--- config.mk ---
export PLATFORM = ihp-sg13g2
export DESIGN_NAME = nonrestoring_divider
export DESIGN_NICKNAME = d
export VERILOG_FILES = /design/src/rtl/nonrestoring_divider.sv
export SDC_FILE = /design/constraint.sdc
export NUM_CORES = 1
export LEC_CHECK = 0
export BUFFER_PORTS_ARGS = -buffer_cell sg13g2_buf_1
export CORE_MARGIN = 35
export CORE_UTILIZATION = 60
export CTS_CLUSTER_DIAMETER = 60
export DETAILED_ROUTE_END_ITERATION = 10
export PLACE_DENSITY_LB_ADDON = 0.25
export SLEW_MARGIN = 20
export SYNTH_ARGS = -nofsm -noshare
export SYNTH_HDL_FRONTEND = slang
export SYNTH_SLANG_ARGS = --single-unit
--- constraint.sdc ---
create_clock -name clk -period 3.6 [get_ports clk]
set_clock_uncertainty 0.15 [all_clocks]
set_input_delay 0.72 -clock clk [delete_from_list [all_inputs] [get_ports clk]]
set_output_delay 0.72 -clock clk [all_outputs]
set_load 0.02 [all_outputs]
--- src/rtl/nonrestoring_divider.sv ---
// Sequential non-restoring divider: one quotient bit per clock, start/ready in, done pulse out.
// Optional two's-complement operands when DIVIDER_SIGNED_EN is defined.
//
// state | meaning
// IDLE  | ready=1, waiting for start
// ITER  | one shift/add-or-subtract step per edge, WIDTH steps
// CORR  | final remainder correction and result load (skipped for divide-by-zero)
// DONE  | done pulse visible, back to IDLE on next edge
module nonrestoring_divider #(
  parameter int WIDTH = 8
) (
  input  logic             clk,
  input  logic             rst_b,
  input  logic             start,
  input  logic [WIDTH-1:0] dividend,
  input  logic [WIDTH-1:0] divisor,
  output logic             ready,
  output logic             done,
  output logic [WIDTH-1:0] quotient,
  output logic [WIDTH-1:0] remainder,
  output logic             dbz
);

  localparam int CW = $clog2(WIDTH + 1);

  typedef enum logic [1:0] {IDLE, ITER, CORR, DONE} state_t;

  state_t           state;
  logic [CW-1:0]    count;
  logic [WIDTH:0]   p;
  logic [WIDTH-1:0] q;
  logic [WIDTH-1:0] d;

  logic [WIDTH:0]   d_ext, p_sh, p_step, p_fix;
  logic [WIDTH-1:0] a_cap, b_cap, q_res, r_res;

  assign ready  = (state == IDLE);
  assign d_ext  = {1'b0, d};
  assign p_sh   = {p[WIDTH-1:0], q[WIDTH-1]};
  // Subtract is the inverted divisor with carry-in 1; carry out of the MSB falls off.
  assign p_step = p[WIDTH] ? (p_sh + d_ext) : (p_sh + ~d_ext + {{WIDTH{1'b0}}, 1'b1});
  assign p_fix  = p[WIDTH] ? (p + d_ext) : p;

`ifdef DIVIDER_SIGNED_EN
  logic q_neg, r_neg;

  assign a_cap = dividend[WIDTH-1] ? (~dividend + 1'b1) : dividend;
  assign b_cap = divisor[WIDTH-1]  ? (~divisor + 1'b1)  : divisor;
  assign q_res = q_neg ? (~q + 1'b1) : q;
  assign r_res = r_neg ? (~p_fix[WIDTH-1:0] + 1'b1) : p_fix[WIDTH-1:0];

  always_ff @(posedge clk or negedge rst_b) begin
    if (!rst_b) begin
      q_neg <= 1'b0;
      r_neg <= 1'b0;
    end else if (state == IDLE && start) begin
      q_neg <= dividend[WIDTH-1] ^ divisor[WIDTH-1];
      r_neg <= dividend[WIDTH-1];
    end
  end
`else
  assign a_cap = dividend;
  assign b_cap = divisor;
  assign q_res = q;
  assign r_res = p_fix[WIDTH-1:0];
`endif

  always_ff @(posedge clk or negedge rst_b) begin
    if (!rst_b) begin
      state     <= IDLE;
      count     <= '0;
      p         <= '0;
      q         <= '0;
      d         <= '0;
      quotient  <= '0;
      remainder <= '0;
      dbz       <= 1'b0;
      done      <= 1'b0;
    end else begin
      done <= 1'b0;
      case (state)
        IDLE: begin
          if (start) begin
            if (divisor == '0) begin
              // Results land now; CORR only spends the cycle so done appears one edge later.
              quotient  <= '1;
              remainder <= dividend;
              dbz       <= 1'b1;
              state     <= CORR;
            end else begin
              p     <= '0;
              q     <= a_cap;
              d     <= b_cap;
              count <= '0;
              dbz   <= 1'b0;
              state <= ITER;
            end
          end
        end
        ITER: begin
          p     <= p_step;
          q     <= {q[WIDTH-2:0], ~p_step[WIDTH]};
          count <= count + 1'b1;
          if (count == CW'(WIDTH - 1)) state <= CORR;
        end
        CORR: begin
          if (!dbz) begin
            quotient  <= q_res;
            remainder <= r_res;
          end
          done  <= 1'b1;
          state <= DONE;
        end
        DONE:    state <= IDLE;
        default: state <= IDLE;
      endcase
    end
  end

endmodule
# Word level (Yosys, flattened, before mapping)
# Cells that the tools add are included.
[totals] reg_bits=49 output_inout_bits=19
[classes] addsub=5 eq_ne=9 muxes=25 bitwise=3 reduce_logical=9
[op_table] cell="$mux 8" count=9
[op_table] cell="$pmux 8 s2" count=3
[op_table] cell="$mux 9" count=3
[op_table] cell="$pmux 9 s2" count=1
[op_table] cell="$add 9x1->9 const B" count=1
[op_table] cell="$add 9x8->9" count=1
[op_table] cell="$add 9x9->9" count=1
[op_table] cell="$not 8->9" count=1
[op_table] cell="$add 8x8->8" count=1
[op_table] cell="$logic_not 8->1" count=1
[op_table] cell="$mux 4" count=2
[op_table] cell="$ne 2x2->1 const B" count=4
[op_table] cell="$pmux 2 s4" count=1
[op_table] cell="$pmux 4 s2" count=1
[op_table] cell="$mux 2" count=3
[op_table] cell="$reduce_and 3->1" count=2
[op_table] cell="$add 4x1->4 const B" count=1
[op_table] cell="$eq 2x2->1 const B" count=2
[op_table] cell="$eq 4x3->1 const B" count=1
[op_table] cell="$reduce_and 2->1" count=2
[op_table] cell="$reduce_and 4->1" count=1
[op_table] cell="$reduce_bool 2->1" count=2
[op_table] cell="$eq 2x1->1 const B" count=1
[op_table] cell="$logic_not 2->1" count=1
[op_table] cell="other kinds (3)" count=5

# Logic depth before layout (Yosys ltp)
# Gate-level depths: netlist of the first run.
[logic_depth] word_depth=6 ltp_mapped=9

# Worst setup path after synthesis of the first run
# Ideal clock, no wire load.
[synth_timing] path_type="input to register" start="in divisor[2]" end="reg remainder[0]" arrival_ns=1.636 setup_slack_ns=1.692 stages=7 path_cell_list="nor4_1 > and2_1 > nand2_1 > mux2_1 > nor2_2 > buf_8 > mux2_1"
[synth_via] elab_chain_len=3
[synth_rtl] element="from (decl)" line="16" rtl="input logic [WIDTH-1:0] divisor,"
[synth_rtl] element="$logic_not 8->1" line="84" rtl="if (divisor == '0) begin"
[synth_rtl] element="$ne 2x1->1 (no source line)"
[synth_rtl] element="$reduce_and 4->1 (no source line)"
[synth_rtl] element="to (signal assigned)" line="87" rtl="remainder <= dividend;"
[synth_rtl] element="to (signal assigned)" line="109" rtl="remainder <= r_res;"
[synth_rtl] element="to (decl)" line="20" rtl="output logic [WIDTH-1:0] remainder,"
# No other way between the ends.
# A chain may end at the register's enable or synchronous reset.

# Final worst setup path of the first run
[layout_timing] start="in divisor[2]" end="reg remainder[2]"
# Same word-level chain as after synthesis.

==> summary.md, run 1 <==
| Metric | Value |
|---|---|
| Net Sw Frac | `0.374` |
| Slowest stage delay, CP | `0.34 ns` |
| Syn_nets | `411` |
| Metal2 WL | `6120 microns` |
| Power share of the sequential group | `0.447` |
| Top post-synthesis cells by area | `dfrbpq_1, o21ai_1, xnor2_1` |
| Leakage | `224 nW` |
| Max-cap violations | `0` |
| Detailed Place HPWL | `9110 microns` |
| Initial antenna violation count | `0` |
| Clk network pwr share | `0.078` |
| Post-DRT Antenna Nets | `0` |
| Cell Count, Final, Fillers Out | `456` |
| H-tree depth | `3` |
| Max-fanout violation count | `0` |
| Power per cell area | `449 mW/mm^2` |
| Largest net degree at the start of global routing | `9` |
| VDD IR-drop max | `3.62 mV` |
| Worst Min Path Start | `quotient[0]` |
| First-pass GRT wire length | `17600 microns` |
| R2R cell count | `9` |
| DR top layer | `Metal4` |
| GRT overflow | `0` |
| Initial drt markers | `160` |
| Crit path buffers/inverters | `3` |
| Crit Reg-Reg Startpoint | `d[1]` |
| Path type of the worst setup path | `in2reg` |
| Synth cell types | `33` |
| Commonest non-fill, non-tap cell in the layout | `buf_1` |
| Vias in the first global route | `2745` |
| Mapped Area | `0.00587 sq mm` |
| Routed WL | `11300 microns` |
| Height of the die | `169 microns` |
| Psw | `1.04 mW` |
| Avg Cell Area, Syn | `15.0 sq um` |
| WHS Endpoint | `quotient[0]` |
| Setup TNS | `0 ns` |
| Vias per inst | `6.30` |
| RePlAce Congestion | `0.490` |
| CTS max path bufs | `2` |
| Via count | `2875` |
| Die Wd | `169 microns` |
| Initial Util | `0.628` |
| Crit share post-route | `0.634` |
| Std cell rows | `25` |
| CP max-delay cell | `nor4_1` |
| Setup ws final | `1.32 ns` |
| Finish-stage setup viols | `0` |
| Arrival time worst endpoint | `2.25 ns` |
| Comb power frac | `0.474` |
| RSZ-0062 raised after global routing | `false` |
| Post-cts sizing count | `0` |
| Int Pwr | `1.75 mW` |
| Fin. Hold Viols | `0` |
| Synth warnings | `1` |
| Outcome | `complete, no violations` |
| Worst-Margin Slew | `0.373 ns` |
| # DRC | `0` |
| Clock slew at reported path FFs | `0.04 ns` |
| CTS Hold Buffers Added | `0` |
| All-layer global routing usage | `0.0531` |
| Post-CTS Setup Bufs | `0` |
| Sequential-to-total area share from yosys stat | `0.409` |
| Flop2flop setup slack | `1.83 ns` |
| Cells after Synth | `392` |
| Critical-path cell list | `buf_1, nor4_1, and2_1, nand2_1, mux2_1, nor2_2, buf_1, buf_1, mux2_1` |
| Port Buffers | `37` |
| N_diodes | `0` |
| Max Fanout on Critical Path | `8` |
| Most frequent cells in the layout | `buf_1, o21ai_1, dfrbpq_1` |
| Tap cell count | `0` |
| Die area | `0.0285 sq mm` |
| Worst r2r dst | `remainder[6]` |
| Post-route minimum period | `2.28 ns` |
| Wirelength per Cell | `24.8 microns` |
| Cell mode on critical path | `buf_1` |
| Crit start category | `input port` |
| CP top delay family | `simple AND/OR/NAND/NOR gates` |
| Area share of the largest cell type after synthesis | `0.409` |
| CP Data Required Time | `3.57 ns` |
| Metal3 wire length | `4890 microns` |
| Detailed Routing Iterations Pass 1 | `4` |
| # fillers | `483` |
| Area of the core | `0.00934 sq mm` |
| Max frequency | `0.438 GHz` |
| Crit. End Element | `flip-flop` |
| Nets@finish | `470` |
| Metal4 routed WL | `292 microns` |
| CTS tree | `done` |
| Tightest Hold Check Type | `reg2reg` |
| #FFs+latches synth | `49` |
| Clock latency on the worst-skew pair | `0.23 ns` |
| CTS Buf Count | `9` |
| Dominant cell type by area after synthesis | `dfrbpq_1` |
| TritonCTS Sinks | `49` |
| Share of cells above drive strength 1 | `0.0329` |
| I/O pin count | `38` |
| Root Driver | `buf_4` |
| Pins Over Slew Limit | `0` |
| Slew margin rel. | `0.851` |
| Pre-CTS setup slack | `1.09 ns` |
| Dpl cells | `440` |
| Area Overhead vs Synth | `5.90%` |
| WHS Path Cells | `2` |
how the worst max path moves through the flow:
stage / cells past startpoint / start / to / slack [ns]
2_1_floorplan: 7 / divisor[2] / remainder[0] / 1.69
3_3_place_gp: 9 / divisor[2] / remainder[0] / 1.12
3_5_place_dp: 9 / divisor[2] / remainder[2] / 1.09
4_1_cts: 9 / divisor[2] / remainder[2] / 1.33
5_1_grt: 9 / divisor[2] / remainder[2] / 1.23
6_report: 9 / divisor[2] / remainder[2] / 1.32
layout make-up:
class                      instances  area [sq um]  area share
timing repair buffer              77           559      0.0899
sequential                        49          2400       0.386
clock buffer                       9           131      0.0210
clock inverter                     7          38.1     0.00613
inverter                          22           129      0.0207
multi-input combinational        292          2960       0.476
synth_stat cells (all sizes together):
master  instances
o21ai          65
dfrbpq         49
nand2          48
a21oi          30
buf            29
nor2           26
xnor2          25
inv            22
mux2           17
a22oi          11
nand3          11
and2           10
a221oi          7
or2             7
a21o            6
nand2b          5
nor3            5
nand4           4
and3            3
nand3b          3
xor2            3
and4            2
nor2b           2
nor4            2
logic make-up (layout without fill, tap and decap cells):
family,after synthesis,count (layout),share of synthesized area
and+or+nand+nor,128,128,0.184
DFF,49,49,0.409
muxes,17,17,0.0525
buffers and inverters,51,115,0.0868
AOI/OAI and AO/OA,119,119,0.198
xor gates and xnor gates,28,28,0.0692
per-stage QoR:
| step | power [mW] | instance area (sq um) | util | hold slack (ns) |
|---|---|---|---|---|
| after floorplan | 2.32 | 5870 | - | 0.122 |
| after global placement | 2.53 | 6050 | 0.647 | 0.136 |
| after detailed placement | 2.57 | 6050 | 0.647 | 0.139 |
| after CTS | 2.79 | 6220 | 0.665 | 0.154 |
| after global routing | 2.98 | 6220 | 0.665 | 0.161 |
| final | 2.79 | 6220 | 0.665 | 0.153 |
worst min-delay path: cells and delay by family, from the launching register on:
kind / cells / cell delay (ns)
flops: 1 / 0.18
buf+inv: 1 / 0.03
compound gates: 1 / 0.05
power by group through the flow:
stage	Clock, mW	Combinational (mW)	Sequential [mW]
after floorplan	0	1.08	1.24
after global placement	0	1.28	1.25
after detailed placement	0	1.31	1.26
after CTS	0.224	1.32	1.25
after global routing	0.247	1.46	1.27
final	0.219	1.32	1.25
flip-flops by register name, indices dropped and copies added (netlist names):
signal / cells
done: 1
q: 8
dbz: 1
d: 8
count: 4
state: 2
quotient: 8
p: 9
remainder: 8
per-layer routing:
layer	up-vias	GRT usage
Metal4	0	0
Metal2	1291	0.137
Metal1	1505	-
Metal3	79	0.0812
Metal5	-	0
Power figures use the tool's default switching activity.
==> inputs of run 2 (changes only) <==
==> constraint.sdc (replaced) <==
create_clock -name clk -period 2.3 [get_ports clk]
set_clock_uncertainty 0.15 [all_clocks]
set_input_delay 0.46 -clock clk [delete_from_list [all_inputs] [get_ports clk]]
set_output_delay 0.46 -clock clk [all_outputs]
set_load 0.02 [all_outputs]
==> run 2 against run 1 <==
Worst setup slack worse by 0.82 ns. Sequential power up 55%. Non-clock buffer count increased by 6. Via count down 0.90%. Wire length decreased by 4.7%. Design area grew 1.0%. Total power increased by 56%. First-iteration DRC count is 1.3% lower. Final cell count up 1.3%. Clock power increased by 55%. Sequential cell count is the same. Critical path depth shrank 1. Critical endpoint is now remainder[4].
==> summary.md, run 2 (synthesized netlist as in run 1, its figures left out) <==
| Metric | Value |
|---|---|
| Routed WL | `10800 microns (was 11300 microns)` |
| RSZ-0062 raised after global routing | `false (unchanged)` |
| Largest net degree at the start of global routing | `9 (unchanged)` |
| Height of the die | `169 microns (unchanged)` |
| Area Overhead vs Synth | `6.98% (was 5.90%)` |
| Initial Util | `0.628 (unchanged)` |
| Area of the core | `0.00934 sq mm (unchanged)` |
| Port Buffers | `37 (unchanged)` |
| Post-route minimum period | `1.80 ns` |
| Vias per inst | `6.17 (was 6.30)` |
| Max-fanout violation count | `0 (unchanged)` |
| Setup TNS | `0 ns (unchanged)` |
| CTS max path bufs | `2 (unchanged)` |
| Slew margin rel. | `0.869 (was 0.851)` |
| Tightest Hold Check Type | `reg2reg (unchanged)` |
| DR top layer | `Metal4 (unchanged)` |
| Max Fanout on Critical Path | `8 (unchanged)` |
| Die Wd | `169 microns (unchanged)` |
| Std cell rows | `25 (unchanged)` |
| Root Driver | `buf_4 (unchanged)` |
| Metal2 WL | `5660 microns (was 6120 microns)` |
| GRT overflow | `0 (unchanged)` |
| Initial antenna violation count | `0 (unchanged)` |
| Pins Over Slew Limit | `0 (unchanged)` |
| Post-cts sizing count | `0 (unchanged)` |
| Crit. End Element | `flip-flop (unchanged)` |
| Setup ws final | `0.499 ns (was 1.32 ns)` |
| Metal4 routed WL | `285 microns (was 292 microns)` |
| Max frequency | `0.555 GHz` |
| Most frequent cells in the layout | `buf_1, o21ai_1, dfrbpq_1 (unchanged)` |
| Cell Count, Final, Fillers Out | `462 (was 456)` |
| Path type of the worst setup path | `in2reg (unchanged)` |
| Leakage | `224 nW (about the same)` |
| Metal3 wire length | `4820 microns (was 4890 microns)` |
| Detailed Place HPWL | `8850 microns (was 9110 microns)` |
| I/O pin count | `38 (unchanged)` |
| CTS Hold Buffers Added | `0 (unchanged)` |
| Via count | `2849 (was 2875)` |
| All-layer global routing usage | `0.0514 (was 0.0531)` |
| Crit share post-route | `0.783` |
| Clock slew at reported path FFs | `0.05 ns (was 0.04 ns)` |
| Dpl cells | `446 (was 440)` |
| First-pass GRT wire length | `17300 microns (was 17600 microns)` |
| Tap cell count | `0 (unchanged)` |
| Worst-Margin Slew | `0.328 ns (was 0.373 ns)` |
| N_diodes | `0 (unchanged)` |
| Outcome | `complete, no violations (unchanged)` |
| Max-cap violations | `0 (unchanged)` |
| Arrival time worst endpoint | `1.77 ns (was 2.25 ns)` |
| Detailed Routing Iterations Pass 1 | `5 (was 4)` |
| Biggest register | `p (unchanged)` |
| # DRC | `0 (unchanged)` |
| Share of cells above drive strength 1 | `0.0390 (was 0.0329)` |
| Vias in the first global route | `2773 (was 2745)` |
| Post-CTS Setup Bufs | `0 (unchanged)` |
| Finish-stage setup viols | `0 (unchanged)` |
| H-tree depth | `3 (unchanged)` |
| Nets@finish | `476 (was 470)` |
| Crit start category | `input port (unchanged)` |
| VDD IR-drop max | `7.40 mV (was 3.62 mV)` |
| Initial drt markers | `158 (was 160)` |
| Post-DRT Antenna Nets | `0 (unchanged)` |
| Largest register FFs | `9 (unchanged)` |
| Wirelength per Cell | `23.3 microns (was 24.8 microns)` |
| Commonest non-fill, non-tap cell in the layout | `buf_1 (unchanged)` |
| TritonCTS Sinks | `49 (unchanged)` |
| Power per cell area | `693 mW/mm^2 (was 449 mW/mm^2)` |
| RePlAce Congestion | `0.492 (was 0.490)` |
| Fin. Hold Viols | `0 (unchanged)` |
| CP Data Required Time | `2.27 ns (was 3.57 ns)` |
| CTS tree | `done (unchanged)` |
| Clock latency on the worst-skew pair | `0.24 ns (was 0.23 ns)` |
| CTS Buf Count | `9 (unchanged)` |
| Die area | `0.0285 sq mm (unchanged)` |
| Pre-CTS setup slack | `0.244 ns (was 1.09 ns)` |
[run 2: area by class of cell]
cell class	count	area [sq um]
Clock inverter	7	38.1
Timing Repair Buffer	83	622
Multi-Input combinational cell	292	2960
Fill cell	459	3060
Inverter	22	129
Sequential cell	49	2400
Clock buffer	9	131
[run 2: layer usage]
metal	GRT usage	up-vias
Metal5	0	-
Metal4	0	0
Metal3	0.0844	62
Metal2	0.125	1263
Metal1	-	1524
[run 2: worst paths after layout]
kind	from	to	slack [ns]	cells after the start
max	divisor[2]	remainder[4]	0.50	8
min	quotient[2]	quotient[2]	0.15	2
max reg2reg	d[1]	remainder[5]	0.59	9
min reg2reg	quotient[2]	quotient[2]	0.15	2
max in group asynchronous	rst_b	remainder[0]	1.15	3
min in group asynchronous	rst_b	quotient[3]	0.38	1
[run 2: report_power, final]
part           switching [mW]  total (mW)  internal [mW]
Sequential              0.225        1.94           1.72
Clock                   0.187       0.340          0.153
Combinational            1.20        2.07          0.870
[run 2: critical path, stage by stage]
cell	delay, ns
buf_1	0.07
nor4_1	0.31
and2_1	0.18
nand2_1	0.06
mux2_1	0.15
nor2_2	0.19
buf_2	0.17
mux2_1	0.18
[run 2: per-stage QoR]
stage	instance area, sq um	power [mW]	hold WS [ns]	utilization
6_report	6280	4.35	0.152	0.672
2_1_floorplan	5870	3.63	0.122	-
3_3_place_gp	6110	3.97	0.134	0.654
5_1_grt	6280	4.66	0.170	0.672
4_1_cts	6280	4.36	0.154	0.672
3_5_place_dp	6110	4.01	0.140	0.654
==> inputs of run 3 (changes only) <==
==> constraint.sdc (replaced) <==
create_clock -name clk -period 1.8 [get_ports clk]
set_clock_uncertainty 0.15 [all_clocks]
set_input_delay 0.36 -clock clk [delete_from_list [all_inputs] [get_ports clk]]
set_output_delay 0.36 -clock clk [all_outputs]
set_load 0.02 [all_outputs]
==> run 3 against run 2 <==
Wire length rose by 8.3%. Largest power group unchanged. Register-to-register slack got worse by 0.48 ns. Final cell count rose by 2.2%. Critical path type is now reg2reg.
==> summary.md, run 3 (synthesized netlist as in run 1, its figures left out) <==
| Metric | Value |
|---|---|
| Crit. End Element | `flip-flop (unchanged)` |
| Clock latency on the worst-skew pair | `0.23 ns (was 0.24 ns)` |
| Wirelength per Cell | `24.7 microns (was 23.3 microns)` |
| Height of the die | `169 microns (unchanged)` |
| Cell Count, Final, Fillers Out | `472 (was 462)` |
| Dpl cells | `456 (was 446)` |
| RePlAce Congestion | `0.489 (was 0.492)` |
| Max Fanout on Critical Path | `5 (was 8)` |
| Tap cell count | `0 (unchanged)` |
| CTS max path bufs | `2 (unchanged)` |
| Die Wd | `169 microns (unchanged)` |
| R2R cell count | `8 (was 9)` |
| VDD IR-drop max | `5.74 mV (was 7.40 mV)` |
| Crit share post-route | `0.937` |
| CTS Hold Buffers Added | `0 (unchanged)` |
| Largest register FFs | `9 (unchanged)` |
| Largest net degree at the start of global routing | `9 (unchanged)` |
| Max-cap violations | `0 (unchanged)` |
| Post-CTS Setup Bufs | `0 (unchanged)` |
| Finish-stage setup viols | `0 (unchanged)` |
| Crit path to | `q[0] (was remainder[4])` |
| Worst r2r dst | `q[0] (was remainder[5])` |
| Leakage | `212 nW (was 224 nW)` |
| First-pass GRT wire length | `18600 microns (was 17300 microns)` |
| Crit Reg-Reg Startpoint | `q[7] (was d[1])` |
| Slew margin rel. | `0.876 (was 0.869)` |
| # DRC | `0 (unchanged)` |
| # fillers | `492 (was 459)` |
| Most frequent cells in the layout | `buf_1, o21ai_1, dfrbpq_1 (unchanged)` |
| WP depth | `8 (unchanged)` |
| Biggest register | `p (unchanged)` |
| Power share of the sequential group | `0.442 (was 0.446)` |
| Post-cts sizing count | `0 (unchanged)` |
| Clk network pwr share | `0.078 (about the same)` |
| Area Overhead vs Synth | `9.05% (was 6.98%)` |
| Power, Total | `5.66 mW (was 4.35 mW)` |
| WHS Path Cells | `2 (unchanged)` |
| Metal3 wire length | `5070 microns (was 4820 microns)` |
| Initial drt markers | `203 (was 158)` |
| Worst Min Path Start | `quotient[7] (was quotient[2])` |
| Post-DRT Antenna Nets | `0 (unchanged)` |
| Nets@finish | `486 (was 476)` |
| Die area | `0.0285 sq mm (unchanged)` |
| Detailed Routing Iterations Pass 1 | `4 (was 5)` |
| Flop2flop setup slack | `0.11 ns (was 0.59 ns)` |
| CTS Buf Count | `9 (unchanged)` |
| Beginning of the critical path | `q[7] (was divisor[2])` |
| Routed WL | `11700 microns (was 10800 microns)` |
| Initial antenna violation count | `0 (unchanged)` |
| Crit start category | `flip-flop (was input port)` |
| CTS tree | `done (unchanged)` |
| GRT overflow | `0 (unchanged)` |
| All-layer global routing usage | `0.0555 (was 0.0514)` |
| Pins Over Slew Limit | `0 (unchanged)` |
| Int Pwr | `3.55 mW (was 2.74 mW)` |
| N_diodes | `0 (unchanged)` |
| RSZ-0062 raised after global routing | `false (unchanged)` |
| DR top layer | `Metal4 (unchanged)` |
| Arrival time worst endpoint | `1.66 ns (was 1.77 ns)` |
| Vias in the first global route | `2958 (was 2773)` |
| Metal4 routed WL | `412 microns (was 285 microns)` |
| Port Buffers | `37 (unchanged)` |
| Max frequency | `0.593 GHz` |
| Comb power frac | `0.480 (was 0.476)` |
| Setup TNS | `0 ns (unchanged)` |
| TritonCTS Sinks | `49 (unchanged)` |
| Outcome | `complete, no violations (unchanged)` |
| Cell mode on critical path | `o21ai_1 (was mux2_1)` |
| Detailed Place HPWL | `9490 microns (was 8850 microns)` |
| Path type of the worst setup path | `reg2reg (was in2reg)` |
| I/O pin count | `38 (unchanged)` |
| H-tree depth | `3 (unchanged)` |
| Crit path buffers/inverters | `0 (was 2)` |
| Net Sw Frac | `0.373 (was 0.370)` |
| Power per cell area | `885 mW/mm^2 (was 693 mW/mm^2)` |
| Slowest stage delay, CP | `0.23 ns (was 0.31 ns)` |
| Max-fanout violation count | `0 (unchanged)` |
| Vias per inst | `6.21 (was 6.17)` |
| Clock slew at reported path FFs | `0.05 ns (about the same)` |
| Psw | `2.11 mW (was 1.61 mW)` |
| Area of the core | `0.00934 sq mm (unchanged)` |
| Via count | `2931 (was 2849)` |
| Fin util | `0.685 (was 0.672)` |
| Initial Util | `0.628 (unchanged)` |
| Commonest non-fill, non-tap cell in the layout | `buf_1 (unchanged)` |
| Post-route minimum period | `1.69 ns` |
| Critical-path cell list | `nand2b_1, a21oi_2, o21ai_1, and3_1, o21ai_1, a221oi_1, xor2_1, a21o_1 (was buf_1, nor4_1, and2_1, nand2_1, mux2_1, nor2_2, buf_2, mux2_1)` |
| Fin. Hold Viols | `0 (unchanged)` |
| Std cell rows | `25 (unchanged)` |
| Tightest Hold Check Type | `reg2reg (unchanged)` |
| Worst-Margin Slew | `0.310 ns (was 0.328 ns)` |
| CP Data Required Time | `1.77 ns (was 2.27 ns)` |
| CP top delay family | `compound AO/OA/AOI/OAI gates (was simple AND/OR/NAND/NOR gates)` |
| CP max-delay cell | `dfrbpq_1 (was nor4_1)` |
| Root Driver | `buf_4 (unchanged)` |
| Metal2 WL | `6180 microns (was 5660 microns)` |
| Share of cells above drive strength 1 | `0.0487 (was 0.0390)` |
==> run 3: cell type report <==
type / count / area, sq um / area share
Inverter: 22 / 129 / 0.0201
Timing Repair Buffer: 93 / 744 / 0.116
Multi-Input combinational cell: 292 / 2960 / 0.462
Sequential cell: 49 / 2400 / 0.375
Clock inverter: 7 / 38.1 / 0.00595
Clock buffer: 9 / 131 / 0.0204
==> run 3: worst min path at each step <==
stage                        to  slack (ns)
finish              quotient[7]        0.15
global route               d[5]        0.15
CTS                 quotient[7]        0.15
detailed placement  quotient[4]        0.14
global placement       count[2]        0.13
floorplan              count[2]        0.12
==> run 3: layer usage <==
| layer | GRT usage | vias up |
|---|---|---|
| Metal5 | 0 | - |
| Metal4 | 0 | 0 |
| Metal3 | 0.0859 | 68 |
| Metal2 | 0.142 | 1315 |
| Metal1 | - | 1548 |
==> run 3: worst min-delay path: stages (launching register included) <==
cell and delay, ns:
dfrbpq_1 0.18, inv_1 0.04, o21ai_1 0.05
==> run 3: per-stage QoR <==
step / hold slack, ns / worst slack [ns] / cell area (sq um)
floorplan: 0.122 / 0.252 / 5870
finish: 0.150 / 0.114 / 6400
detailed placement: 0.139 / 0.00718 / 6230
global placement: 0.135 / 0.0624 / 6230
CTS: 0.155 / 0.117 / 6400
global route: 0.149 / 0.0382 / 6400
==> run 3: power groups by stage <==
stage                     Clock, mW  Sequential [mW]  Combinational [mW]
after floorplan                   0             2.48                2.15
after global placement            0             2.51                2.61
after detailed placement          0             2.52                2.70
after CTS                     0.445             2.50                2.71
after global routing          0.486             2.55                3.01
final                         0.442             2.50                2.72
